--- config.mk ---
export PLATFORM = asap7
export DESIGN_NAME = uart_tx_arbiter_flat
export DESIGN_NICKNAME = d
export VERILOG_FILES = /design/src/rtl/uart_tx_arbiter_if.sv /design/src/rtl/uart_tx_arbiter.sv /design/src/flat_wrapper.sv
export SDC_FILE = /design/constraint.sdc
export NUM_CORES = 1
export LEC_CHECK = 0
export ABC_CLOCK_PERIOD_IN_PS = 310
export BUFFER_PORTS_ARGS = -buffer_cell BUFx2_ASAP7_75t_R
export CAP_MARGIN = 15
export CELL_PAD_IN_SITES_DETAIL_PLACEMENT = 0
export CELL_PAD_IN_SITES_GLOBAL_PLACEMENT = 1
export CORE_MARGIN = 1
export CORE_UTILIZATION = 32
export CORNER = BC
export DETAILED_ROUTE_END_ITERATION = 12
export PLACE_DENSITY = 0.7
export SKIP_LAST_GASP = 1
export SLEW_MARGIN = 20
export SYNTH_ARGS = -nofsm -noshare
export SYNTH_HDL_FRONTEND = slang
export SYNTH_SLANG_ARGS = --single-unit
--- constraint.sdc ---
# times in ps, capacitances in fF
create_clock -name clk -period 310 [get_ports clk]
set_input_delay 15.5 -clock clk [delete_from_list [all_inputs] [get_ports clk]]
set_output_delay 15.5 -clock clk [all_outputs]
set_load 1 [all_outputs]
--- src/rtl/uart_tx_arbiter_if.sv ---
// Bus between the requesters, the UART transmit core and the arbiter that shares it.
// slave: arbiter side; master: requesters plus core busy status.
interface uart_tx_arbiter_if #(
    parameter int NUM_REQ = 4,
    parameter int ID_W    = 2
);
    logic [NUM_REQ-1:0]   req_valid;
    logic [8*NUM_REQ-1:0] req_data;
    logic [NUM_REQ-1:0]   req_last;
    logic [NUM_REQ-1:0]   req_ready;
    logic [NUM_REQ-1:0]   grant;
    logic [ID_W-1:0]      owner_id;
    logic                 tx_start;
    logic [7:0]           tx_data;
    logic                 tx_busy;
    logic                 timeout_err;

    modport slave (
        input  req_valid, req_data, req_last, tx_busy,
        output req_ready, grant, owner_id, tx_start, tx_data, timeout_err
    );

    modport master (
        output req_valid, req_data, req_last, tx_busy,
        input  req_ready, grant, owner_id, tx_start, tx_data, timeout_err
    );
endinterface

--- src/rtl/uart_tx_arbiter.sv ---
// Packet-granular round-robin arbiter sharing one UART transmit core among NUM_REQ
// requesters; sequences the core start/busy handshake and evicts stalled owners.
module uart_tx_arbiter #(
    parameter int NUM_REQ = 4,
    parameter int ID_W    = 2,
    parameter int TIMEOUT = 1023
) (
    input  logic             clk,
    input  logic             reset_sys,
    uart_tx_arbiter_if.slave bus
);
    localparam int                CNT_W     = $clog2(TIMEOUT + 1);
    localparam logic [CNT_W-1:0]  CNT_MAX   = {CNT_W{1'b1}};
    localparam logic [CNT_W-1:0]  CNT_LIMIT = CNT_W'(TIMEOUT);
    localparam logic [ID_W+1:0]   NUM_REQ_W = (ID_W + 2)'(NUM_REQ);

    typedef enum logic [1:0] {IDLE, LOCKED, WAIT_ACK, WAIT_DONE} state_e;

    state_e              state_q, state_d;
    logic [NUM_REQ-1:0]  grant_q, grant_d;
    logic [ID_W-1:0]     owner_q, owner_d;
    logic [ID_W-1:0]     last_owner_q, last_owner_d;
    logic                tx_start_q, tx_start_d;
    logic [7:0]          tx_data_q, tx_data_d;
    logic                last_q, last_d;
    logic [CNT_W-1:0]    cnt_q, cnt_d;
    logic                timeout_err_q, timeout_err_d;

    logic [7:0]             data_arr [NUM_REQ];
    logic [2*NUM_REQ-1:0]   valid_dbl;
    logic [NUM_REQ-1:0]     valid_rot;
    logic [ID_W:0]          start_idx;
    logic [ID_W-1:0]        pick_off;
    logic [ID_W+1:0]        pick_sum;
    logic [ID_W-1:0]        pick_id;
    logic                   pick_found;
    logic                   owner_valid;
    logic                   owner_accept;
    logic [CNT_W-1:0]       cnt_inc;

    for (genvar gi = 0; gi < NUM_REQ; gi++) begin : g_data
        assign data_arr[gi] = bus.req_data[8*gi +: 8];
    end

    // Rotate the request vector so bit 0 is the requester after the last owner;
    // a shift by NUM_REQ lands on the upper copy, which is the wrap case.
    assign start_idx = {1'b0, last_owner_q} + 1'b1;
    assign valid_dbl = {bus.req_valid, bus.req_valid};
    assign valid_rot = NUM_REQ'(valid_dbl >> start_idx);

    always_comb begin
        pick_found = 1'b0;
        pick_off   = '0;
        for (int i = NUM_REQ - 1; i >= 0; i--) begin
            if (valid_rot[i]) begin
                pick_found = 1'b1;
                pick_off   = ID_W'(i);
            end
        end
    end

    assign pick_sum = {1'b0, start_idx} + (ID_W + 2)'(pick_off);
    assign pick_id  = (pick_sum >= NUM_REQ_W) ? ID_W'(pick_sum - NUM_REQ_W) : ID_W'(pick_sum);

    assign owner_valid  = bus.req_valid[owner_q];
    assign owner_accept = (state_q == LOCKED) && owner_valid && !bus.tx_busy;
    assign cnt_inc      = (cnt_q == CNT_MAX) ? cnt_q : cnt_q + 1'b1;

    always_comb begin
        state_d       = state_q;
        grant_d       = grant_q;
        owner_d       = owner_q;
        last_owner_d  = last_owner_q;
        tx_start_d    = 1'b0;
        tx_data_d     = tx_data_q;
        last_d        = last_q;
        cnt_d         = cnt_q;
        timeout_err_d = 1'b0;
        unique case (state_q)
            IDLE: begin
                if (pick_found) begin
                    grant_d = NUM_REQ'(1) << pick_id;
                    owner_d = pick_id;
                    cnt_d   = '0;
                    state_d = LOCKED;
                end
            end
            LOCKED: begin
                if (owner_accept) begin
                    tx_data_d  = data_arr[owner_q];
                    tx_start_d = 1'b1;
                    last_d     = bus.req_last[owner_q];
                    cnt_d      = '0;
                    state_d    = WAIT_ACK;
                end else if (!owner_valid) begin
                    cnt_d = cnt_inc;
                    if (cnt_inc == CNT_LIMIT) begin
                        timeout_err_d = 1'b1;
                        grant_d       = '0;
                        last_owner_d  = owner_q;
                        cnt_d         = '0;
                        state_d       = IDLE;
                    end
                end
            end
            WAIT_ACK: begin
                if (bus.tx_busy) begin
                    state_d = WAIT_DONE;
                end
            end
            WAIT_DONE: begin
                if (!bus.tx_busy) begin
                    if (last_q) begin
                        grant_d      = '0;
                        last_owner_d = owner_q;
                        cnt_d        = '0;
                        state_d      = IDLE;
                    end else begin
                        state_d = LOCKED;
                    end
                end
            end
            default: state_d = IDLE;
        endcase
    end

    always_ff @(posedge clk or negedge reset_sys) begin
        if (!reset_sys) begin
            state_q       <= IDLE;
            grant_q       <= '0;
            owner_q       <= '0;
            last_owner_q  <= ID_W'(NUM_REQ - 1);
            tx_start_q    <= 1'b0;
            tx_data_q     <= 8'h00;
            last_q        <= 1'b0;
            cnt_q         <= '0;
            timeout_err_q <= 1'b0;
        end else begin
            state_q       <= state_d;
            grant_q       <= grant_d;
            owner_q       <= owner_d;
            last_owner_q  <= last_owner_d;
            tx_start_q    <= tx_start_d;
            tx_data_q     <= tx_data_d;
            last_q        <= last_d;
            cnt_q         <= cnt_d;
            timeout_err_q <= timeout_err_d;
        end
    end

    assign bus.req_ready   = owner_accept ? grant_q : '0;
    assign bus.grant       = grant_q;
    assign bus.owner_id    = owner_q;
    assign bus.tx_start    = tx_start_q;
    assign bus.tx_data     = tx_data_q;
    assign bus.timeout_err = timeout_err_q;
endmodule
--- src/flat_wrapper.sv ---
// flat-port wrapper written by rule: the top's interface ports become plain ports
module uart_tx_arbiter_flat 
#(
    parameter int NUM_REQ = 4,
    parameter int ID_W    = 2,
    parameter int TIMEOUT = 1023
)
  (clk, reset_sys, bus_req_valid, bus_req_data, bus_req_last, bus_tx_busy, bus_req_ready, bus_grant, bus_owner_id, bus_tx_start, bus_tx_data, bus_timeout_err);
  uart_tx_arbiter_if #(.NUM_REQ(NUM_REQ), .ID_W(ID_W)) bus_i ();
  input  logic clk;
  input  logic reset_sys;
  input wire logic [$bits(bus_i.req_valid)-1:0] bus_req_valid;
  input wire logic [$bits(bus_i.req_data)-1:0] bus_req_data;
  input wire logic [$bits(bus_i.req_last)-1:0] bus_req_last;
  input wire logic [$bits(bus_i.tx_busy)-1:0] bus_tx_busy;
  output wire logic [$bits(bus_i.req_ready)-1:0] bus_req_ready;
  output wire logic [$bits(bus_i.grant)-1:0] bus_grant;
  output wire logic [$bits(bus_i.owner_id)-1:0] bus_owner_id;
  output wire logic [$bits(bus_i.tx_start)-1:0] bus_tx_start;
  output wire logic [$bits(bus_i.tx_data)-1:0] bus_tx_data;
  output wire logic [$bits(bus_i.timeout_err)-1:0] bus_timeout_err;
  assign bus_i.req_valid = bus_req_valid;
  assign bus_i.req_data = bus_req_data;
  assign bus_i.req_last = bus_req_last;
  assign bus_i.tx_busy = bus_tx_busy;
  assign bus_req_ready = bus_i.req_ready;
  assign bus_grant = bus_i.grant;
  assign bus_owner_id = bus_i.owner_id;
  assign bus_tx_start = bus_i.tx_start;
  assign bus_tx_data = bus_i.tx_data;
  assign bus_timeout_err = bus_i.timeout_err;
  uart_tx_arbiter #(.NUM_REQ(NUM_REQ), .ID_W(ID_W), .TIMEOUT(TIMEOUT)) u_core (.clk(clk), .reset_sys(reset_sys), .bus(bus_i));
endmodule
==> results of run 1 <==
-- state kept, by name, indices dropped and copies added (netlist names) --
| signal | flops |
|---|---|
| u_core.bus.owner_id | 2 |
| u_core.bus.grant | 4 |
| u_core.cnt_q | 10 |
| u_core.bus.tx_data | 8 |
| u_core.last_q | 1 |
| u_core.bus.timeout_err | 1 |
| u_core.last_owner_q | 2 |
| u_core.state_q | 2 |
| u_core.bus.tx_start | 1 |
-- kinds of logic after synthesis --
kind of cell | synth area share
AO/OA/AOI/OAI | 0.309
XOR/XNOR | 0.00473
buffers and inverters | 0.102
flip-flops | 0.347
other | 0.00129
AND/OR/NAND/NOR | 0.237
-- timing repair --
item                      in CTS  in global routing
hold buffers                   2                  0
hold endpoints to repair      30                  0
setup buffers                  0                  0
-- final timing paths --
path,startpoint,to,slack [ps],cells after the start
max,u_core.bus.owner_id[1],bus_req_ready[1],49,5
min,reset_sys,u_core.cnt_q[2],4,2
max reg2reg,u_core.bus.owner_id[1],u_core.state_q[0],58,6
min reg2reg,u_core.bus.tx_data[7],u_core.bus.tx_data[7],38,1
max in group asynchronous,reset_sys,u_core.last_owner_q[0],259,2
min in group clk,bus_tx_busy,u_core.state_q[1],10,4
-- per-stage QoR --
stage                     hold slack [ps]  total power (uW)  std cells  setup WS, ps  cell area, um^2
after global placement               37.7               814        426          66.1             40.8
after detailed placement             37.1               814        426          64.0             40.8
final                                3.94               910        436          48.6             41.7
after global routing                 4.91               953        436          33.6             41.7
after CTS                            5.13               917        436          48.0             41.7
after floorplan                     -10.3               730        304          79.8             35.2
-- layer usage --
layer,global-route usage,up-vias,part of all wire
M3,0.0990,120,0.43
M2,0.134,1402,0.42
M7,0,-,0
M1,-,1078,-
M5,0.0184,0,0.033
M4,0.0380,24,0.12
M6,0,0,0
-- report_power, final --
part	total [uW]	switching, uW	internal, uW
logic	527	270	257
registers	279	75.1	204
clock network	104	52.4	51.5
total	910	397	513
-- synth_stat cells --
cell / number
AO21x2: 1
DFFASRHQNx1: 31
OAI22x1: 3
OR5x1: 1
OR4x1: 7
BUFx2: 15
OR2x2: 5
AND3x1: 5
AOI21x1: 7
AND2x2: 2
AO22x1: 3
AO222x2: 1
OR3x1: 21
OAI21x1: 19
OA21x2: 10
INVx2: 1
AO21x1: 8
OA211x2: 28
AND4x1: 2
NAND3x1: 1
OR2x6: 1
NOR2x1: 16
NAND2x1: 27
AO211x2: 1
TIEHIx1: 1
AO32x1: 2
XOR2x2: 1
OA31x2: 4
BUFx6f: 1
INVx1: 49
-- critical path, cell delays in order, from the launching register on --
cell and delay (ps):
DFFASRHQNx1 64, INVx1 14, OA211x2 35, OR3x1 59, NOR2x1 15, BUFx2 17
-- area by class of cell --
| type | count | area (um^2) | share of cell area |
|---|---|---|---|
| Tap cell | 74 | 2.16 | 0.0517 |
| Sequential cell | 31 | 11.8 | 0.282 |
| Timing Repair Buffer | 66 | 4.84 | 0.116 |
| Inverter | 50 | 2.20 | 0.0528 |
| Clock buffer | 8 | 0.744 | 0.0178 |
| Multi-Input combinational cell | 176 | 18.6 | 0.447 |
| Tie cell | 31 | 1.36 | 0.0325 |
==> impl_metrics.csv, run 1 <==
group,metric,value,unit
clock_tree,clk_latency,38,ps
placed_design,place.gp.congestion,0.534,
floorplanning,die_area,151,um^2
routing,wl,702,um
synth,synth_top_area_frac,0.347,
clock_tree,cts_tree,"done",
timing,worstMarginPinSlew,105,ps
routing,wl_m3,301,um
setup_path,startpoint_type,"register",
cells_and_area,final_common_cell,"BUFx2",
routing,wl_per_cell,1.61,um
run,drv_cap,0,
synth,syn_area,33.9,um^2
cells_and_area,final_util,0.407,
placed_design,io_buffers,62,
min_path,holdCritPathClass,"primary input to asynchronous set/reset pin",
timing,hold_violations,0,
cells_and_area,drive_gt1_frac,0.356,
synth,ys_warn_count,1,
routing,drt_iter0_drc,60,
routing,dr.pass1.iters,3,
floorplanning,fp.dieW,12.3,um
routing,drt-m2-wl,293,um
synth,synth-seq-cells,31,
global_route,grt.total_usage,0.0583,
routing,num_vias,2624,
routing,ant_nets,0,
synth,synth_area_per_cell,0.124,um^2
synth,synth.area.top_cells,"DFFASRHQNx1, OA211x2, NAND2x1, OAI21x1, INVx1",
synth,syn_inst,274,
timing,slew_headroom,0.672,
power_and_ir_drop,leakage,0.0196,uW
floorplanning,core.rowCount,37,
cells_and_area,mostFrequentLayoutCells,"BUFx2, INVx1, DFFASRHQNx1, TIEHIx1, OA211x2",
floorplanning,die_h,12.3,um
cells_and_area,nFillCells,567,
timing,fin_tns_setup,0,ps
routing,drc,0,
floorplanning,start_util,0.331,
power_and_ir_drop,power.density,21800,nW/um^2
global_route,grt_pass1_wl,1.14,mm
clock_tree,cts.repair.resized,0,
clock_tree,cts-htree-levels,2,
setup_path,path_class,"register to output pin",
setup_path,critical_path_required,295,ps
outcome,status,"finished clean",
timing,finalClockSkew,3.79,ps
timing,post-route-period-util,0.843,
global_route,grt_max_degree,37,
global_route,grt_pass1_vias,2395,
cells_and_area,final_nets,404,
routing,wl_m4,83,um
clock_tree,cts_buffers,5,
floorplanning,pin_count,63,
timing,fin_crit,261,ps
setup_path,worstPathArrival,246,ps
global_route,grt_overflow,0,
routing,via_per_inst,6.02,
timing,slew_viol_final,0,
power_and_ir_drop,vdd_ir_drop_max,0.00534,V
synth,synth_cell_type_count,30,
cells_and_area,syn2layout_area_growth,23.1,%
synth,ys_seq_area_frac,0.347,
timing,setup_viol,0,
setup_path,critPathMaxFanout,16,
placed_design,post-dp-hpwl,557,um
clock_tree,path_clk_slew,23,ps
clock_tree,cts_root_buffer,"BUFx2",
clock_tree,clockBufferDepth,2,
synth,yosys.area.top_type,"DFFASRHQNx1",
cells_and_area,antenna_cells,0,
floorplanning,coreArea,102,um^2
setup_path,cp-end-kind,"output pin",
timing,rsz0062_at_grt,"false",
timing,fmax,3.83,GHz
clock_tree,cts_num_sinks,31,
No activity file was read; power rests on OpenSTA's default activity.
==> inputs of run 2 (changes only) <==
--- a/config.mk
+++ b/config.mk
@@ -5,7 +5,7 @@
 export SDC_FILE = /design/constraint.sdc
 export NUM_CORES = 1
 export LEC_CHECK = 0
-export ABC_CLOCK_PERIOD_IN_PS = 310
+export ABC_CLOCK_PERIOD_IN_PS = 260
 export BUFFER_PORTS_ARGS = -buffer_cell BUFx2_ASAP7_75t_R
 export CAP_MARGIN = 15
 export CELL_PAD_IN_SITES_DETAIL_PLACEMENT = 0
==> constraint.sdc (replaced) <==
# times in ps, capacitances in fF
create_clock -name clk -period 260 [get_ports clk]
set_input_delay 13 -clock clk [delete_from_list [all_inputs] [get_ports clk]]
set_output_delay 13 -clock clk [all_outputs]
set_load 1 [all_outputs]
==> impl_metrics.csv, run 2 (same netlist as run 1, synthesis figures left out) <==
group,metric,value,unit
run,drv_cap,0,
placed_design,io_buffers,62,
placed_design,place_area,41.7,um^2
power_and_ir_drop,vdd_ir_drop_max,0.00648,V
global_route,grt_overflow,0,
power_and_ir_drop,power.density,26000,nW/um^2
routing,wl,712,um
floorplanning,die_area,151,um^2
min_path,holdCritPathClass,"primary input to asynchronous set/reset pin",
clock_tree,cts-htree-levels,2,
timing,fin_tns_setup,0,ps
timing,slew_viol_final,0,
routing,wl_m3,314,um
timing,rsz0062_at_grt,"false",
setup_path,crit_chain,"OR4x1 -> OA31x2 -> OR5x1 -> OA21x2 -> OR2x6 -> OA211x2",
routing,wl_per_cell,1.60,um
floorplanning,fp.dieW,12.3,um
cells_and_area,drive_gt1_frac,0.376,
clock_tree,cts_num_sinks,31,
placed_design,place.gp.congestion,0.527,
floorplanning,start_util,0.331,
timing,finalClockSkew,4.33,ps
setup_path,slowest_delay,56,ps
setup_path,cp_top_family,"simple AND/OR/NAND/NOR gates",
clock_tree,clk_latency,38,ps
routing,dr.pass1.iters,3,
timing,fmax,4.07,GHz
cells_and_area,final_nets,414,
setup_path,critical_path_required,292,ps
power_and_ir_drop,p_total,1110,uW
global_route,grt.total_usage,0.0587,
timing,hold_violations,0,
global_route,grt_pass1_wl,1.18,mm
clock_tree,cts_buffers,5,
clock_tree,clockBufferDepth,2,
routing,wl_m4,87,um
timing,fin_crit,245,ps
routing,drt-m2-wl,287,um
cells_and_area,final_common_cell,"BUFx2",
cells_and_area,nFillCells,554,
floorplanning,coreArea,102,um^2
cells_and_area,layoutNonFillerInstCount,446,
floorplanning,pin_count,63,
power_and_ir_drop,leakage,0.0209,uW
setup_path,path_class,"register to register",
global_route,grt_pass1_vias,2524,
routing,top_layer,"M5",
outcome,status,"finished clean",
timing,slew_headroom,0.667,
setup_path,cp_slowest_cell,"DFFASRHQNx1",
cells_and_area,largest-register,"u_core.cnt_q",
routing,ant_nets,0,
setup_path,critPathMaxFanout,6,
timing,holdWs,0.915,ps
cells_and_area,mostFrequentLayoutCells,"BUFx2, INVx1, DFFASRHQNx1, TIEHIx1, OA211x2",
placed_design,post-dp-hpwl,568,um
setup_path,startpoint_type,"register",
cells_and_area,largest_reg_flops,10,
routing,num_vias,2697,
placed_design,dp_cells,436,
routing,drc,0,
floorplanning,core.rowCount,37,
floorplanning,die_h,12.3,um
clock_tree,path_clk_slew,23,ps
setup_path,worstPathArrival,278,ps
timing,post-route-period-util,0.944,
cells_and_area,final_area,42.6,um^2
timing,setup_viol,0,
global_route,grt_max_degree,37,
setup_path,path_buf_inv,0,
setup_path,cp-end-kind,"register",
cells_and_area,syn2layout_area_growth,25.7,%
clock_tree,cts_root_buffer,"BUFx2",
routing,drt_iter0_drc,49,
clock_tree,cts_tree,"done",
timing,worstMarginPinSlew,107,ps
clock_tree,cts_setup_buffers,0,
cells_and_area,antenna_cells,0,
routing,via_per_inst,6.05,
[run 2: cell count changes in the layout (fill, tap and decap cells not counted), sizes merged]
cell / change
INV: +1
BUF: +9
[run 2: layout make-up]
| class | count | area [um^2] | area share |
|---|---|---|---|
| inverter | 50 | 2.20 | 0.0517 |
| timing repair buffer | 76 | 5.72 | 0.134 |
| clock inverter | 1 | 0.0875 | 0.00205 |
| clock buffer | 7 | 0.671 | 0.0157 |
| sequential | 31 | 11.8 | 0.276 |
| tie | 31 | 1.36 | 0.0318 |
| multi-input combinational | 176 | 18.7 | 0.438 |
| tap | 74 | 2.16 | 0.0507 |
[run 2: power by group]
part / total (uW) / internal (uW) / switching, uW
clock network: 124 / 59.0 / 65.4
logic: 663 / 325 / 338
registers: 322 / 243 / 79.0
total: 1110 / 627 / 482
[run 2: worst register-to-register path, stage by stage (launching register included)]
cell,delay [ps]
DFFASRHQNx1,56
OR4x1,42
OA31x2,23
OR5x1,41
OA21x2,29
OR2x6,22
OA211x2,28
[run 2: repair_timing]
action | CTS | global route
hold endpoints to repair | 30 | 0
resized for setup | 0 | 1
hold buffers | 2 | 0
setup endpoints to repair | 0 | 4
[run 2: worst paths after layout]
path | start | to | slack [ps] | cells past startpoint
worst max register to register | u_core.cnt_q[3] | u_core.cnt_q[4] | 15 | 6
max in group asynchronous | reset_sys | u_core.last_owner_q[1] | 209 | 2
min in group clk | bus_tx_busy | u_core.state_q[1] | 8 | 4
worst min register to register | u_core.bus.tx_data[2] | u_core.bus.tx_data[2] | 38 | 1
worst min-delay path | reset_sys | u_core.cnt_q[3] | 0.9 | 2
worst max-delay path | u_core.cnt_q[3] | u_core.cnt_q[4] | 15 | 6
[run 2: per-layer routing]
| metal | track usage | up-vias |
|---|---|---|
| M1 | - | 1098 |
| M2 | 0.134 | 1449 |
| M3 | 0.106 | 126 |
| M4 | 0.0351 | 24 |
| M5 | 0.0162 | 0 |
| M6 | 0 | 0 |
| M7 | 0 | - |
[run 2: metrics by stage]
stage / setup WS [ps] / util
after global placement: 24.8 / 0.407
after CTS: 4.71 / 0.416
after floorplan: 29.8 / -
final: 14.5 / 0.416
after global routing: 7.47 / 0.416
after detailed placement: 21.3 / 0.407
==> inputs of run 3 (changes only) <==
--- a/config.mk
+++ b/config.mk
@@ -6,7 +6,6 @@
 export NUM_CORES = 1
 export LEC_CHECK = 0
 export ABC_CLOCK_PERIOD_IN_PS = 260
-export BUFFER_PORTS_ARGS = -buffer_cell BUFx2_ASAP7_75t_R
 export CAP_MARGIN = 15
 export CELL_PAD_IN_SITES_DETAIL_PLACEMENT = 0
 export CELL_PAD_IN_SITES_GLOBAL_PLACEMENT = 1
@@ -14,7 +13,8 @@
 export CORE_UTILIZATION = 32
 export CORNER = BC
 export DETAILED_ROUTE_END_ITERATION = 12
-export PLACE_DENSITY = 0.7
+export DONT_BUFFER_PORTS = 1
+export PLACE_DENSITY = 0.63
 export SKIP_LAST_GASP = 1
 export SLEW_MARGIN = 20
 export SYNTH_ARGS = -nofsm -noshare
==> impl_metrics.csv, run 3 (same netlist as run 1, synthesis figures left out) <==
group,metric,value,unit
outcome,status,"finished clean",
timing,rsz0062_at_grt,"false",
setup_path,startpoint_type,"register",
global_route,grt_overflow,0,
power_and_ir_drop,p_sw,475,uW
routing,num_vias,2558,
floorplanning,core.rowCount,37,
timing,worst_slack,14.9,ps
setup_path,worstPathArrival,278,ps
timing,post-route-period-util,0.943,
routing,dr.pass1.iters,4,
routing,wl_per_cell,1.69,um
timing,setup_viol,0,
routing,drc,0,
timing,hold_violations,0,
global_route,grt_use_m2,0.129,
cells_and_area,drive_gt1_frac,0.313,
clock_tree,path_clk_slew,23,ps
power_and_ir_drop,p_int,616,uW
placed_design,place_ws,19.1,ps
power_and_ir_drop,clkPwrFrac,0.118,
placed_design,place.gp.congestion,0.523,
power_and_ir_drop,vdd_ir_drop_max,0.00441,V
cells_and_area,syn2layout_area_growth,18.7,%
setup_path,cp-end-kind,"register",
timing,worstMarginPinSlew,105,ps
clock_tree,cts_tree,"done",
global_route,grt.total_usage,0.0577,
floorplanning,fp.dieW,12.3,um
cells_and_area,largest_reg_flops,10,
timing,fin_tns_setup,0,ps
clock_tree,cts_num_sinks,31,
floorplanning,die_h,12.3,um
floorplanning,coreArea,102,um^2
cells_and_area,mostFrequentLayoutCells,"INVx1, BUFx2, DFFASRHQNx1, TIEHIx1, OA211x2",
cells_and_area,largest-register,"u_core.cnt_q",
placed_design,post-dp-hpwl,538,um
global_route,grt_pass1_vias,2476,
setup_path,path_class,"register to register",
power_and_ir_drop,leakage,0.0197,uW
clock_tree,cts_buffers,5,
global_route,grt_pass1_wl,1.14,mm
routing,ant_nets,0,
timing,fin_crit,245,ps
cells_and_area,final_nets,381,
routing,via_per_inst,6.19,
power_and_ir_drop,power_frac_comb,0.585,
run,drv_cap,0,
timing,slew_headroom,0.673,
cells_and_area,antenna_cells,0,
placed_design,io_buffers,0,
power_and_ir_drop,power.density,27100,nW/um^2
clock_tree,cts_setup_buffers,0,
global_route,grt_max_degree,37,
cells_and_area,final_common_cell,"INVx1",
clock_tree,cts-htree-levels,2,
floorplanning,die_area,151,um^2
global_route,use_m4,0.0258,
min_path,holdCritPathClass,"primary input to asynchronous set/reset pin",
clock_tree,cts_root_buffer,"BUFx2",
timing,fmax,4.08,GHz
global_route,use_m3,0.107,
clock_tree,clk_latency,38,ps
power_and_ir_drop,p_sw_frac,0.435,
timing,slew_viol_final,0,
floorplanning,pin_count,63,
setup_path,critical_path_required,293,ps
routing,wl,698,um
routing,drt_iter0_drc,16,
power_and_ir_drop,seqPwrFrac,0.297,
timing,finalClockSkew,3.87,ps
setup_path,critPathMaxFanout,6,
clock_tree,clockBufferDepth,2,
floorplanning,start_util,0.331,
global_route,busiest_layer,"M2",
run 3: cell types whose count changed in the layout (fill, tap and decap cells not counted):
cell,previous run,this run
BUFx12,1,0
OR3x1,20,21
OR3x2,1,0
BUFx3,12,11
BUFx2,70,37
BUFx8,0,2
run 3: final timing paths:
check / from / end / depth (start not counted) / slack [ps]
setup reg to reg: u_core.cnt_q[6] / u_core.cnt_q[3] / 6 / 15
setup / recovery: u_core.cnt_q[6] / u_core.cnt_q[3] / 6 / 15
hold reg to reg: u_core.bus.tx_data[2] / u_core.bus.tx_data[2] / 1 / 39
min in group clk: bus_req_valid[1] / u_core.bus.grant[3] / 3 / 3
hold / removal: reset_sys / u_core.cnt_q[2] / 2 / 1
max in group asynchronous: reset_sys / u_core.last_owner_q[0] / 2 / 211
run 3: metrics by stage:
step	cell area, um^2	util	power, uW	cells	hold WS (ps)
floorplan	35.2	-	870	304	-12.8
global placement	37.1	0.362	928	373	-2.54
detailed placement	37.1	0.362	928	373	-2.72
CTS	40.2	0.392	1100	413	2.12
global route	40.2	0.392	1140	413	1.84
finish	40.2	0.392	1090	413	1.26
run 3: worst max-delay path, stage by stage, from the launching register on:
cell and delay [ps]:
DFFASRHQNx1 59, OR4x1 42, OA31x2 22, OR5x1 40
OA21x2 28, OA211x2 30, AO21x2 18
run 3: layer usage:
layer	vias to the layer above	wire, um
M4	35	59
M2	1370	288
M3	121	316
M7	-	0
M5	0	34
M1	1032	-
M6	0	0
run 3: area by class of cell:
cell class	count	area [um^2]
Multi-Input combinational cell	176	18.6
Tap cell	74	2.16
Inverter	50	2.20
Clock buffer	7	0.714
Sequential cell	31	11.8
Clock inverter	1	0.0875
Fill cell	552	62.3
Timing Repair Buffer	43	3.30
Tie cell	31	1.36
run 3: power groups by stage:
stage / Sequential (uW) / Combinational [uW] / Clock, uW
final: 324 / 638 / 128
after global routing: 332 / 676 / 137
after CTS: 326 / 642 / 131
after detailed placement: 331 / 598 / 0
after global placement: 330 / 598 / 0
after floorplan: 300 / 570 / 0
run 3: repair_timing:
item | CTS | global route
gates resized for setup | 0 | 0
endpoints found under the hold margin | 44 | 0
hold buffers | 32 | 0
